**src/rtl/addr_pipe_pkg.sv**
```systemverilog
// Shared defaults and the stage-record layout for the register-address pipeline.
// With ADDR_PIPE_CSR_EN defined, each record also carries a CSR address and a CSR write-enable.
package addr_pipe_pkg;
   localparam int REG_AW_DEF = 5;
   localparam int CSR_AW_DEF = 12;
   localparam int FWD_NONE   = 0;

   typedef struct packed {
`ifdef ADDR_PIPE_CSR_EN
      logic [CSR_AW_DEF-1:0] csr_dest;
      logic                  csr_we;
`endif
      logic [REG_AW_DEF-1:0] dest;
      logic                  load;
      logic                  we;
      logic                  valid;
   } stage_rec_t;
endpackage

```
**src/rtl/addr_pipe_stage.sv**
```systemverilog
// One stage register of the address pipeline.
// Update priority at each edge: reset, then hold, then clear (flush or inserted bubble), then load.
module addr_pipe_stage
   import addr_pipe_pkg::*;
#(
   parameter int W = 8
) (
   input  logic         clk,
   input  logic         rst,
   input  logic         hold,
   input  logic         clear,
   input  logic         ins_bubble,
   input  logic [W-1:0] d,
   output logic [W-1:0] q
);

   always_ff @(posedge clk) begin
      if (rst) begin
         q <= '0;
      end else if (hold) begin
         q <= q;
      end else if (clear || ins_bubble) begin
         q <= '0;
      end else begin
         q <= d;
      end
   end

endmodule

```
**src/rtl/addr_pipe.sv**
```systemverilog
// Register-address pipeline: per-stage hold/clear, bubble insertion, x0 write suppression,
// forwarding-source selection and load-use detection. ADDR_PIPE_CSR_EN adds CSR address/we fields.
module addr_pipe
   import addr_pipe_pkg::*;
#(
   parameter int REG_AW = REG_AW_DEF,
   parameter int CSR_AW = CSR_AW_DEF,
   parameter int NSRC   = 2,
   parameter int DEPTH  = 3,
   localparam int SELW  = $clog2(DEPTH)
) (
   input  logic                   clk,
   input  logic                   rst,
   input  logic [DEPTH-1:0]       bubble,
   input  logic [DEPTH-1:0]       flush,
   input  logic                   valid_id,
   input  logic [NSRC*REG_AW-1:0] src_id,
   input  logic [REG_AW-1:0]      dest_id,
   input  logic                   we_id,
   input  logic                   load_id,
   output logic [NSRC*REG_AW-1:0] src_ex,
   output logic [DEPTH*REG_AW-1:0] dest_o,
   output logic [DEPTH-1:0]       we_o,
   output logic [DEPTH-1:0]       valid_o,
   output logic [NSRC*SELW-1:0]   fwd_sel,
   output logic                   load_use_stall
`ifdef ADDR_PIPE_CSR_EN
   ,
   input  logic [CSR_AW-1:0]       csr_dest_id,
   input  logic                    csr_we_id,
   output logic [DEPTH*CSR_AW-1:0] csr_dest_o,
   output logic [DEPTH-1:0]        csr_we_o
`endif
);

`ifdef ADDR_PIPE_CSR_EN
   localparam bit CSR_EN = 1'b1;
`else
   localparam bit CSR_EN = 1'b0;
`endif

   // Record layout, LSB first: valid, we, load, dest, then csr_we, csr_dest when present.
   localparam int REC_W = 3 + REG_AW + (CSR_EN ? (CSR_AW + 1) : 0);
   localparam int W0    = REC_W + NSRC * REG_AW;

   logic [W0-1:0]    s0_d;
   logic [W0-1:0]    s0_q;
   logic [REC_W-1:0] rec_q [DEPTH];
   logic             src_hit;

   // ---- ID capture into stage 0: writes to x0 and fields of non-instructions are suppressed
   assign s0_d = {src_id,
`ifdef ADDR_PIPE_CSR_EN
                  csr_dest_id,
                  csr_we_id & valid_id,
`endif
                  dest_id,
                  load_id & valid_id,
                  we_id & valid_id & (dest_id != '0),
                  valid_id};

   assign rec_q[0] = s0_q[REC_W-1:0];
   assign src_ex   = s0_q[W0-1:REC_W];

   // ---- stage registers
   for (genvar k = 0; k < DEPTH; k++) begin : g_stage
      if (k == 0) begin : g_ex
         addr_pipe_stage #(.W(W0)) u_stage (
            .clk        (clk),
            .rst        (rst),
            .hold       (bubble[0]),
            .clear      (flush[0]),
            .ins_bubble (1'b0),
            .d          (s0_d),
            .q          (s0_q)
         );
      end else begin : g_back
         // A held upstream stage must not leak a copy of its instruction downstream.
         addr_pipe_stage #(.W(REC_W)) u_stage (
            .clk        (clk),
            .rst        (rst),
            .hold       (bubble[k]),
            .clear      (flush[k]),
            .ins_bubble (bubble[k-1] & ~bubble[k]),
            .d          (rec_q[k-1]),
            .q          (rec_q[k])
         );
      end

      assign valid_o[k]                   = rec_q[k][0];
      assign we_o[k]                      = rec_q[k][1];
      assign dest_o[k*REG_AW +: REG_AW]   = rec_q[k][3 +: REG_AW];
`ifdef ADDR_PIPE_CSR_EN
      assign csr_we_o[k]                  = rec_q[k][3 + REG_AW];
      assign csr_dest_o[k*CSR_AW +: CSR_AW] = rec_q[k][4 + REG_AW +: CSR_AW];
`endif
   end

   // ---- forwarding select: scan oldest to youngest so the youngest producer wins
   always_comb begin
      fwd_sel = '0;
      for (int i = 0; i < NSRC; i++) begin
         fwd_sel[i*SELW +: SELW] = SELW'(FWD_NONE);
         for (int k = DEPTH - 1; k >= 1; k--) begin
            if (valid_o[k] && we_o[k] && (src_ex[i*REG_AW +: REG_AW] != '0) &&
                (dest_o[k*REG_AW +: REG_AW] == src_ex[i*REG_AW +: REG_AW])) begin
               fwd_sel[i*SELW +: SELW] = SELW'(k);
            end
         end
      end
   end

   // ---- load-use: we_o[0] already excludes x0 destinations
   always_comb begin
      src_hit = 1'b0;
      for (int i = 0; i < NSRC; i++) begin
         if (src_id[i*REG_AW +: REG_AW] == dest_o[REG_AW-1:0]) begin
            src_hit = 1'b1;
         end
      end
      load_use_stall = valid_id & valid_o[0] & rec_q[0][2] & we_o[0] & src_hit;
   end

endmodule

```
**config.mk**
```make
export PLATFORM = ihp-sg13g2
export DESIGN_NAME = addr_pipe
export DESIGN_NICKNAME = d
export VERILOG_FILES = /design/src/rtl/addr_pipe_pkg.sv /design/src/rtl/addr_pipe_stage.sv /design/src/rtl/addr_pipe.sv
export SDC_FILE = /design/constraint.sdc
export NUM_CORES = 1
export LEC_CHECK = 0
export BUFFER_PORTS_ARGS = -buffer_cell sg13g2_buf_2
export CAP_MARGIN = 20
export CORE_ASPECT_RATIO = 0.8
export CORE_MARGIN = 30
export CORE_UTILIZATION = 50
export CTS_BUF_LIST = sg13g2_buf_4
export CTS_CLUSTER_DIAMETER = 200
export DETAILED_ROUTE_END_ITERATION = 8
export PLACE_DENSITY = 0.77
export SLEW_MARGIN = 20
export SYNTH_ARGS = -nofsm -noshare
export SYNTH_HDL_FRONTEND = slang
export SYNTH_HIERARCHICAL = 1
export SYNTH_SLANG_ARGS = --single-unit
```
**constraint.sdc**
```tcl
create_clock -name clk -period 0.96 [get_ports clk]
set_input_delay 0.048 -clock clk [delete_from_list [all_inputs] [get_ports clk]]
set_output_delay 0.048 -clock clk [all_outputs]
set_load 0.02 [all_outputs]
```
==> flow_metrics.tcl, run 1 <==
set metrics [dict create \
    area_growth_pct 25.9 \
    slew_violations 0 \
    pwr-share-clk_pct 23.3 \
    post-route-min-period_ns 1.11 \
    antenna_found_initial 0 \
    drc 0 \
    taps 0 \
    grt_max_degree 9 \
    min_from "rst" \
    power.internal_w 0.00229 \
    ant_nets 0 \
    dp_slack_ns 0.0133 \
    seqPwrFrac_pct 67.4 \
    worst_pin_slew_ns 0.166 \
    antenna_cells 0 \
    initial_core_util_pct 52.9 \
    grt_pass1_vias 1847 \
    fp.dieW_um 154 \
    portBuffers 61 \
    htreeDepth 3 \
    swShare_pct 16.5 \
    core_um2 6720 \
    cp_max_fo 4 \
    timing.hold.ws_ns 0.0141 \
    wl_per_cell_um 26.8 \
    fanout_violations 0 \
    layout_commonest_cell "buf_2" \
    dr_wl_metal3_mm 3.87 \
    worstRegToRegCells 4 \
    mostFrequentLayoutCells "buf_2, a22oi_1, nor2_1, tiehi" \
    arrival_ns 1.06 \
    place.gp.congestion 0.556 \
    hold_end "g_stage[0].g_ex.u_stage/q[15]" \
    relSlewSlack_pct 93.4 \
    placedCellCount 310 \
    power_frac_comb_pct 9.3 \
    overflow 0 \
    final.period_utilization_pct 116 \
    min_path_cells 2 \
    r2r-start "g_stage[0].g_ex.u_stage/q[3]" \
    final-setup-viol-count 5 \
    placementRows 19 \
    die_y_um 135 \
    dieArea_um2 20900 \
    synth_warnings 6 \
    drive_above_1_share_pct 36.6 \
    instances_no_fill 322 \
    synth_cells 203 \
    switchingPower_w 0.000452 \
    io_pins 62 \
    vias 1709 \
    rrSetupSlack_ns 0.28 \
    synth.avg_cell_area_um2 17.5 \
    p_per_area_nw_per_um2 613 \
    p_leak_nw 160 \
    insertion_delay_ns 0.22 \
    wl_metal2_mm 4.69 \
    synthesis.area_um2 3560 \
    via_per_inst 5.31 \
    rsz0062_at_grt "true" \
    cts.sinks 32 \
    ir_worst_vdd_v 0.00700 \
    grt_pass1_wl_mm 12.7 \
    cts-root-buf "buf_4" \
    violations "negative setup slack" \
    skew_ns 0.00395 \
    hp-class "in2reg" \
    place_hpwl_mm 7.01 \
    outcome "finished, violations left" \
    nFillCells 361 \
    drt-initial-drc-count 80 \
    numCtsBuffers 9 \
    maxCapViolations 0 \
    crit_required_ns 0.91 \
    hold_viol 0 \
    fmax_mhz 900 \
    reg2reg_to "g_stage[1].g_back.u_stage/q[3]" \
    metal4_wirelength_um 78 \
    cts.path.max_buffers 2 \
    fin_ws_ns -0.151 \
    cp-start-kind "flip-flop" \
    dr.pass1.iters 4 \
    track_usage_pct 5.67 \
    critPathKind "reg2out" \
    drt-total-wl_mm 8.63 \
    cts_tree "built" \
    clkTransAtPathRegs_ns 0.04 \
    final_nets 350 \
    end_kind "output port" \
]
## sequential cells by signal, summed over array words and instances, names as in the netlist
name                      count
g_stage.g_ex.u_stage/q       18
g_stage.g_back.u_stage/q     14
## critical path, stage by stage, from the launching register on
cell      delay [ns]
dfrbpq_2        0.22
buf_2           0.10
xnor2_1         0.09
nand4_1         0.17
nor4_2          0.13
buf_2           0.14
## power groups by stage
stage               Sequential [W]  Combinational [W]  Clock (W)
floorplan                  0.00187           0.000173          0
global placement           0.00186           0.000241          0
detailed placement         0.00186           0.000246          0
CTS                        0.00185           0.000249   0.000655
global route               0.00185           0.000278   0.000711
finish                     0.00185           0.000255   0.000638
## worst max-delay path by stage
stage | slack, ns | end | cells past startpoint | from
finish | -0.15 | fwd_sel[1] | 5 | g_stage[0].g_ex.u_stage/q[9]
CTS | -0.18 | fwd_sel[1] | 5 | g_stage[0].g_ex.u_stage/q[9]
global placement | 0.07 | fwd_sel[1] | 5 | g_stage[0].g_ex.u_stage/q[8]
detailed placement | 0.01 | fwd_sel[1] | 5 | g_stage[0].g_ex.u_stage/q[12]
global route | -0.24 | fwd_sel[1] | 5 | g_stage[0].g_ex.u_stage/q[9]
floorplan | 0.05 | fwd_sel[1] | 4 | g_stage[0].g_ex.u_stage/q[9]
## area by class of cell
type | instances | area (µm²) | share of cell area, %
clock buffers | 9 | 131 | 2.92
inverters | 1 | 5.44 | 0.122
multi-input cells | 157 | 1720 | 38.5
flip-flops and latches | 32 | 1600 | 35.8
tie cells | 33 | 240 | 5.35
repair buffers | 90 | 775 | 17.3
## metrics by stage
step / total power, W / TNS, ns / instance area, µm² / util, %
3_5_place_dp: 0.00211 / 0 / 4280 / 63.6
3_3_place_gp: 0.00210 / 0 / 4280 / 63.6
2_1_floorplan: 0.00204 / 0 / 3770 / -
5_1_grt: 0.00284 / -0.918 / 4480 / 66.6
6_report: 0.00274 / -0.496 / 4480 / 66.6
4_1_cts: 0.00275 / -0.575 / 4450 / 66.2
## metal layers
layer	vias to the layer above	share of wire (%)	GRT usage, %
Metal3	18	45	9.45
Metal1	937	-	-
Metal5	-	0	0
Metal2	754	54	13.7
Metal4	0	0.90	0
## what timing repair did
item	CTS	global route
setup buffers	1	2
setup endpoints to repair	5	5
pin swaps	6	2
gates resized for setup	19	3
hold buffers	0	0
No activity file was read; power rests on OpenSTA's default activity.
==> inputs of run 2 (changes only) <==
--- a/config.mk
+++ b/config.mk
@@ -14,6 +14,7 @@
 export CTS_CLUSTER_DIAMETER = 200
 export DETAILED_ROUTE_END_ITERATION = 8
 export PLACE_DENSITY = 0.77
+export REMOVE_ABC_BUFFERS = 1
 export SLEW_MARGIN = 20
 export SYNTH_ARGS = -nofsm -noshare
 export SYNTH_HDL_FRONTEND = slang
==> run 2 against run 1 <==
  * Via count increased by 6.5%
  * Combinational power increased by 7.8%
  * Global-route usage about the same
  * The flow still finishes with violations (negative setup slack)
  * Clock power decreased by 0.8%
  * Design area increased by 5.6%
  * Utilization increased by 3.7 points
  * Total power increased by 0.34%
==> flow_metrics.tcl, run 2 (synthesis gave the netlist of run 1 again) <==
set metrics [dict create \
    htreeDepth 3 \
    via_per_inst 5.23 \
    power_w 0.00275 \
    overflow 0 \
    critPathKind "reg2out" \
    worstRegToRegCells 4 \
    mostFrequentLayoutCells "buf_2, buf_1, a22oi_1, nor2_1, tiehi" \
    fp.dieW_um 154 \
    min_from "rst" \
    cts-root-buf "buf_4" \
    dpl-instance-area_um2 4310 \
    grt_max_degree 9 \
    metal4_usage_pct 0 \
    regMostFlops "g_stage.g_ex.u_stage/q" \
    dieArea_um2 20900 \
    end_kind "output port" \
    wl_per_cell_um 25.1 \
    drc 0 \
    core_um2 6720 \
    antenna_found_initial 0 \
    worst_pin_slew_ns 0.170 \
    cts_tree "built" \
    hold_end "g_stage[0].g_ex.u_stage/q[9]" \
    fin_ws_ns -0.122 \
    final_nets 376 \
    r2r-start "g_stage[0].g_ex.u_stage/q[3]" \
    use_metal2_pct 13.6 \
    p_leak_nw 152 \
    grt_pass1_wl_mm 13.0 \
    die_y_um 135 \
    initial_core_util_pct 52.9 \
    place.gp.congestion 0.536 \
    skew_ns 0.00210 \
    dr.pass1.iters 4 \
    cp-start-kind "flip-flop" \
    vias 1820 \
    track_usage_pct 5.68 \
    drt-total-wl_mm 8.72 \
    largest_reg_flops 18 \
    rsz0062_at_grt "true" \
    fin_area_um2 4730 \
    min_path_cells 2 \
    post-route-min-period_ns 1.08 \
    clkTransAtPathRegs_ns 0.04 \
    grt-busiest-layer "Metal2" \
    outcome "finished, violations left" \
    ir_worst_vdd_v 0.00436 \
    final.period_utilization_pct 113 \
    place_hpwl_mm 6.99 \
    dp_slack_ns 0.0535 \
    fmax_mhz 924 \
    maxCapViolations 0 \
    cts.sinks 32 \
    crit_required_ns 0.91 \
    layout_commonest_cell "buf_2" \
    reg2reg_to "g_stage[1].g_back.u_stage/q[3]" \
    hold_viol 0 \
    reg_top3 "g_stage.g_ex.u_stage/q (18), g_stage.g_back.u_stage/q (14)" \
    p_per_area_nw_per_um2 582 \
    area_growth_pct 33.0 \
    cts.path.max_buffers 2 \
    arrival_ns 1.03 \
    drive_above_1_share_pct 32.8 \
    portBuffers 61 \
    rrSetupSlack_ns 0.27 \
    numCtsBuffers 9 \
    violations "negative setup slack" \
    fanout_violations 0 \
    hp-class "in2reg" \
    io_pins 62 \
    antenna_cells 0 \
    cp_max_fo 4 \
    relSlewSlack_pct 93.2 \
    final-setup-viol-count 5 \
    grt_pass1_vias 1935 \
    drt-initial-drc-count 73 \
    placementRows 19 \
    ant_nets 0 \
    metal3_usage_pct 9.57 \
    insertion_delay_ns 0.21 \
    taps 0 \
    slew_violations 0 \
]
-- run 2: changes by cell type in the layout (fill, tap and decap cells not counted) --
cell / change
buf_1: +28
buf_2: -6
buf_8: +4
dfrbpq_1: +4
dfrbpq_2: -4
nand2_1: -1
nand2_2: +1
nor4_1: -1
nor4_2: +1
-- run 2: what timing repair did --
item                                   in CTS  in global routing
hold buffers                                0                  0
resized for setup                          19                  4
pin swaps                                  12                 10
setup buffers                              18                  9
setup endpoints to repair                   5                  5
endpoints found under the hold margin       0                  0
-- run 2: critical path, cell delays in order, from the launching register on --
cell	delay [ns]
dfrbpq_2	0.21
nor4_2	0.14
nor2b_2	0.15
nor3_2	0.06
nor4_2	0.13
buf_2	0.13
-- run 2: report_power, final --
part / internal [W] / switching, W
combinational: 0.000127 / 0.000148
sequential: 0.00183 / 0.0000136
clock: 0.000342 / 0.000291
-- run 2: metrics by stage --
stage	hold slack, ns	util [%]	std cells	setup TNS [ns]
6_report	0.0220	70.3	348	-0.457
5_1_grt	0.0121	70.3	348	-0.863
4_1_cts	0.00942	69.0	339	-0.528
3_5_place_dp	0.241	64.0	313	0
3_3_place_gp	0.233	64.0	313	0
2_1_floorplan	0.104	-	223	0
-- run 2: area by class of cell --
type,count,area [µm²]
fillers,326,1990
multi-input cells,157,1740
flip-flops and latches,32,1600
repair buffers,116,1020
tie cells,33,240
clock buffers,9,131
inverters,1,5.44
-- run 2: worst max path at each step --
stage / start / to / cells past startpoint
floorplan: g_stage[0].g_ex.u_stage/q[9] / fwd_sel[1] / 4
global placement: g_stage[0].g_ex.u_stage/q[17] / fwd_sel[3] / 5
detailed placement: g_stage[0].g_ex.u_stage/q[16] / fwd_sel[3] / 5
CTS: g_stage[0].g_ex.u_stage/q[15] / fwd_sel[3] / 5
global route: g_stage[0].g_ex.u_stage/q[2] / load_use_stall / 6
finish: g_stage[0].g_ex.u_stage/q[8] / fwd_sel[1] / 5
-- run 2: per-layer routing --
layer	share of wire, %	wire, µm	vias up
Metal1	-	-	985
Metal2	53	4640	809
Metal3	45	3960	26
Metal4	1.4	122	0
Metal5	0	0	-
==> inputs of run 3 (changes only) <==
--- a/config.mk
+++ b/config.mk
@@ -5,6 +5,7 @@
 export SDC_FILE = /design/constraint.sdc
 export NUM_CORES = 1
 export LEC_CHECK = 0
+export ABC_AREA = 1
 export BUFFER_PORTS_ARGS = -buffer_cell sg13g2_buf_2
 export CAP_MARGIN = 20
 export CORE_ASPECT_RATIO = 0.8
@@ -13,7 +14,7 @@
 export CTS_BUF_LIST = sg13g2_buf_4
 export CTS_CLUSTER_DIAMETER = 200
 export DETAILED_ROUTE_END_ITERATION = 8
-export PLACE_DENSITY = 0.77
+export PLACE_DENSITY = 0.75
 export REMOVE_ABC_BUFFERS = 1
 export SLEW_MARGIN = 20
 export SYNTH_ARGS = -nofsm -noshare
==> run 3 against run 2 <==
  * The flow still finishes with violations (negative setup slack)
  * Sequential power grew 7%
  * Total power increased by 14%
  * First-iteration DRC count is 37% higher
  * Die area is 8.2% higher
  * Design area grew 14%
  * Global-route usage about the same
  * Worst setup slack better by 0.081 ns
  * Combinational power grew 89%
  * Worst hold slack better by 0.0038 ns
  * Utilization shrank 2.8 points
  * Non-clock buffer count down 13
  * Largest power group unchanged
==> flow_metrics.tcl, run 3 <==
set metrics [dict create \
    outcome "finished, violations left" \
    violations "negative setup slack" \
    fp.dieW_um 161 \
    end_kind "output port" \
    critPathLaunch "g_stage[0].g_ex.u_stage/q[14]" \
    taps 0 \
    place_hpwl_mm 7.38 \
    portBuffers 61 \
    arrival_ns 0.95 \
    overflow 0 \
    skew_ns 0.00438 \
    fmax_mhz 999 \
    p_leak_nw 188 \
    die_y_um 141 \
    critPathKind "reg2out" \
    synthesis.area_um2 4060 \
    nFillCells 447 \
    grt_pass1_vias 2280 \
    maxCapViolations 0 \
    crit_required_ns 0.91 \
    dieArea_um2 22600 \
    dr.pass1.iters 4 \
    post-route-min-period_ns 1.00 \
    reg2reg_to "g_stage[0].g_ex.u_stage/q[6]" \
    vias 2229 \
    antenna_cells 0 \
    antenna_found_initial 0 \
    cts-root-buf "buf_4" \
    cts_tree "built" \
    cp_max_fo 5 \
    hold_viol 0 \
    drive_above_1_share_pct 34.9 \
    cts.path.max_buffers 2 \
    initial_core_util_pct 51.0 \
    htreeDepth 3 \
    reg_top3 "g_stage.g_ex.u_stage/q (18), g_stage.g_back.u_stage/q (14)" \
    final_nets 483 \
    worst_pin_slew_ns 0.165 \
    tns_ns -0.0774 \
    track_usage_pct 5.66 \
    rsz0062_at_grt "true" \
    fanout_violations 0 \
    timing.hold.ws_ns 0.0258 \
    place.gp.congestion 0.535 \
    wl_per_cell_um 20.8 \
    worstRegToRegCells 6 \
    hp-class "in2reg" \
    power_w 0.00313 \
    numCtsBuffers 9 \
    cp-start-kind "flip-flop" \
    critPathMostFrequentCell "nor2_2" \
    final.period_utilization_pct 104 \
    drc 0 \
    io_pins 62 \
    mostFrequentLayoutCells "nand2_1, buf_2, inv_1" \
    ir_worst_vdd_v 0.00568 \
    p_per_area_nw_per_um2 581 \
    insertion_delay_ns 0.22 \
    fin_ws_ns -0.0409 \
    layout_commonest_cell "nand2_1" \
    cts.sinks 32 \
    regMostFlops "g_stage.g_ex.u_stage/q" \
    r2r-start "g_stage[0].g_ex.u_stage/q[6]" \
    relSlewSlack_pct 93.4 \
    final-setup-viol-count 3 \
    crit_path_max_incr_delay_ns 0.22 \
    drt-initial-drc-count 100 \
    via_per_inst 4.90 \
    slowest_stage "dfrbpq_2" \
    grt_max_degree 9 \
    core_um2 7960 \
    synth_warnings 6 \
    synth.avg_cell_area_um2 12.7 \
    largest_reg_flops 18 \
    area_growth_pct 32.4 \
    path_cells "xnor2_1 > nand4_1 > nor2_2 > nor2_2 > buf_8" \
    min_path_cells 3 \
    synth_cells 321 \
    crit_end "fwd_sel[3]" \
    slew_violations 0 \
    ant_nets 0 \
    drt-total-wl_mm 9.47 \
    placementRows 21 \
    dp_slack_ns 0.155 \
    clkTransAtPathRegs_ns 0.04 \
    rrSetupSlack_ns 0.27 \
    grt_pass1_wl_mm 14.5 \
]
## run 3: worst min-delay path by stage
| stage | start | to |
|---|---|---|
| floorplan | src_id[2] | g_stage[0].g_ex.u_stage/q[10] |
| global placement | dest_id[3] | g_stage[0].g_ex.u_stage/q[6] |
| detailed placement | dest_id[3] | g_stage[0].g_ex.u_stage/q[6] |
| CTS | src_id[3] | g_stage[0].g_ex.u_stage/q[11] |
| global route | src_id[1] | g_stage[0].g_ex.u_stage/q[9] |
| finish | src_id[0] | g_stage[0].g_ex.u_stage/q[8] |
## run 3: cell type report
cell class | instances | area [µm²] | share of cell area [%]
Clock buffer | 9 | 131 | 2.43
Inverter | 55 | 327 | 6.07
Multi-Input combinational cell | 223 | 2060 | 38.2
Sequential cell | 32 | 1620 | 30.1
Timing Repair Buffer | 103 | 1010 | 18.7
Tie cell | 33 | 240 | 4.45
## run 3: power breakdown
part | internal [W] | switching [W]
Clock | 0.000342 | 0.000298
Sequential | 0.00191 | 0.0000604
Combinational | 0.000228 | 0.000291
Total | 0.00248 | 0.000650
## run 3: per-stage QoR
stage / instance area (µm²) / std cells / util, %
after floorplan: 4160 / 343 / -
after global placement: 4800 / 415 / 60.2
after detailed placement: 4800 / 415 / 60.2
after CTS: 5240 / 445 / 65.8
after global routing: 5380 / 455 / 67.6
final: 5380 / 455 / 67.6
## run 3: critical path, delay by kind of cell (launching register included)
family                 cells  cell delay (ns)
XOR/XNOR                   1             0.10
flip-flops                 1             0.22
AND/OR/NAND/NOR            3             0.34
buffers and inverters      1             0.08
## run 3: per-layer routing
metal | track usage, % | vias up | routed length [µm]
Metal1 | - | 1232 | -
Metal2 | 13.3 | 962 | 4910
Metal3 | 9.71 | 35 | 4370
Metal4 | 0 | 0 | 187
Metal5 | 0 | - | 0
## run 3: timing repair
| item | in CTS | in global routing |
|---|---|---|
| setup buffers | 14 | 8 |
| hold buffers | 7 | 2 |
| endpoints found under the hold margin | 7 | 2 |
| pin swaps | 6 | 8 |
| setup endpoints to repair | 5 | 5 |
| resized for setup | 34 | 5 |
| cloned | 0 | 0 |
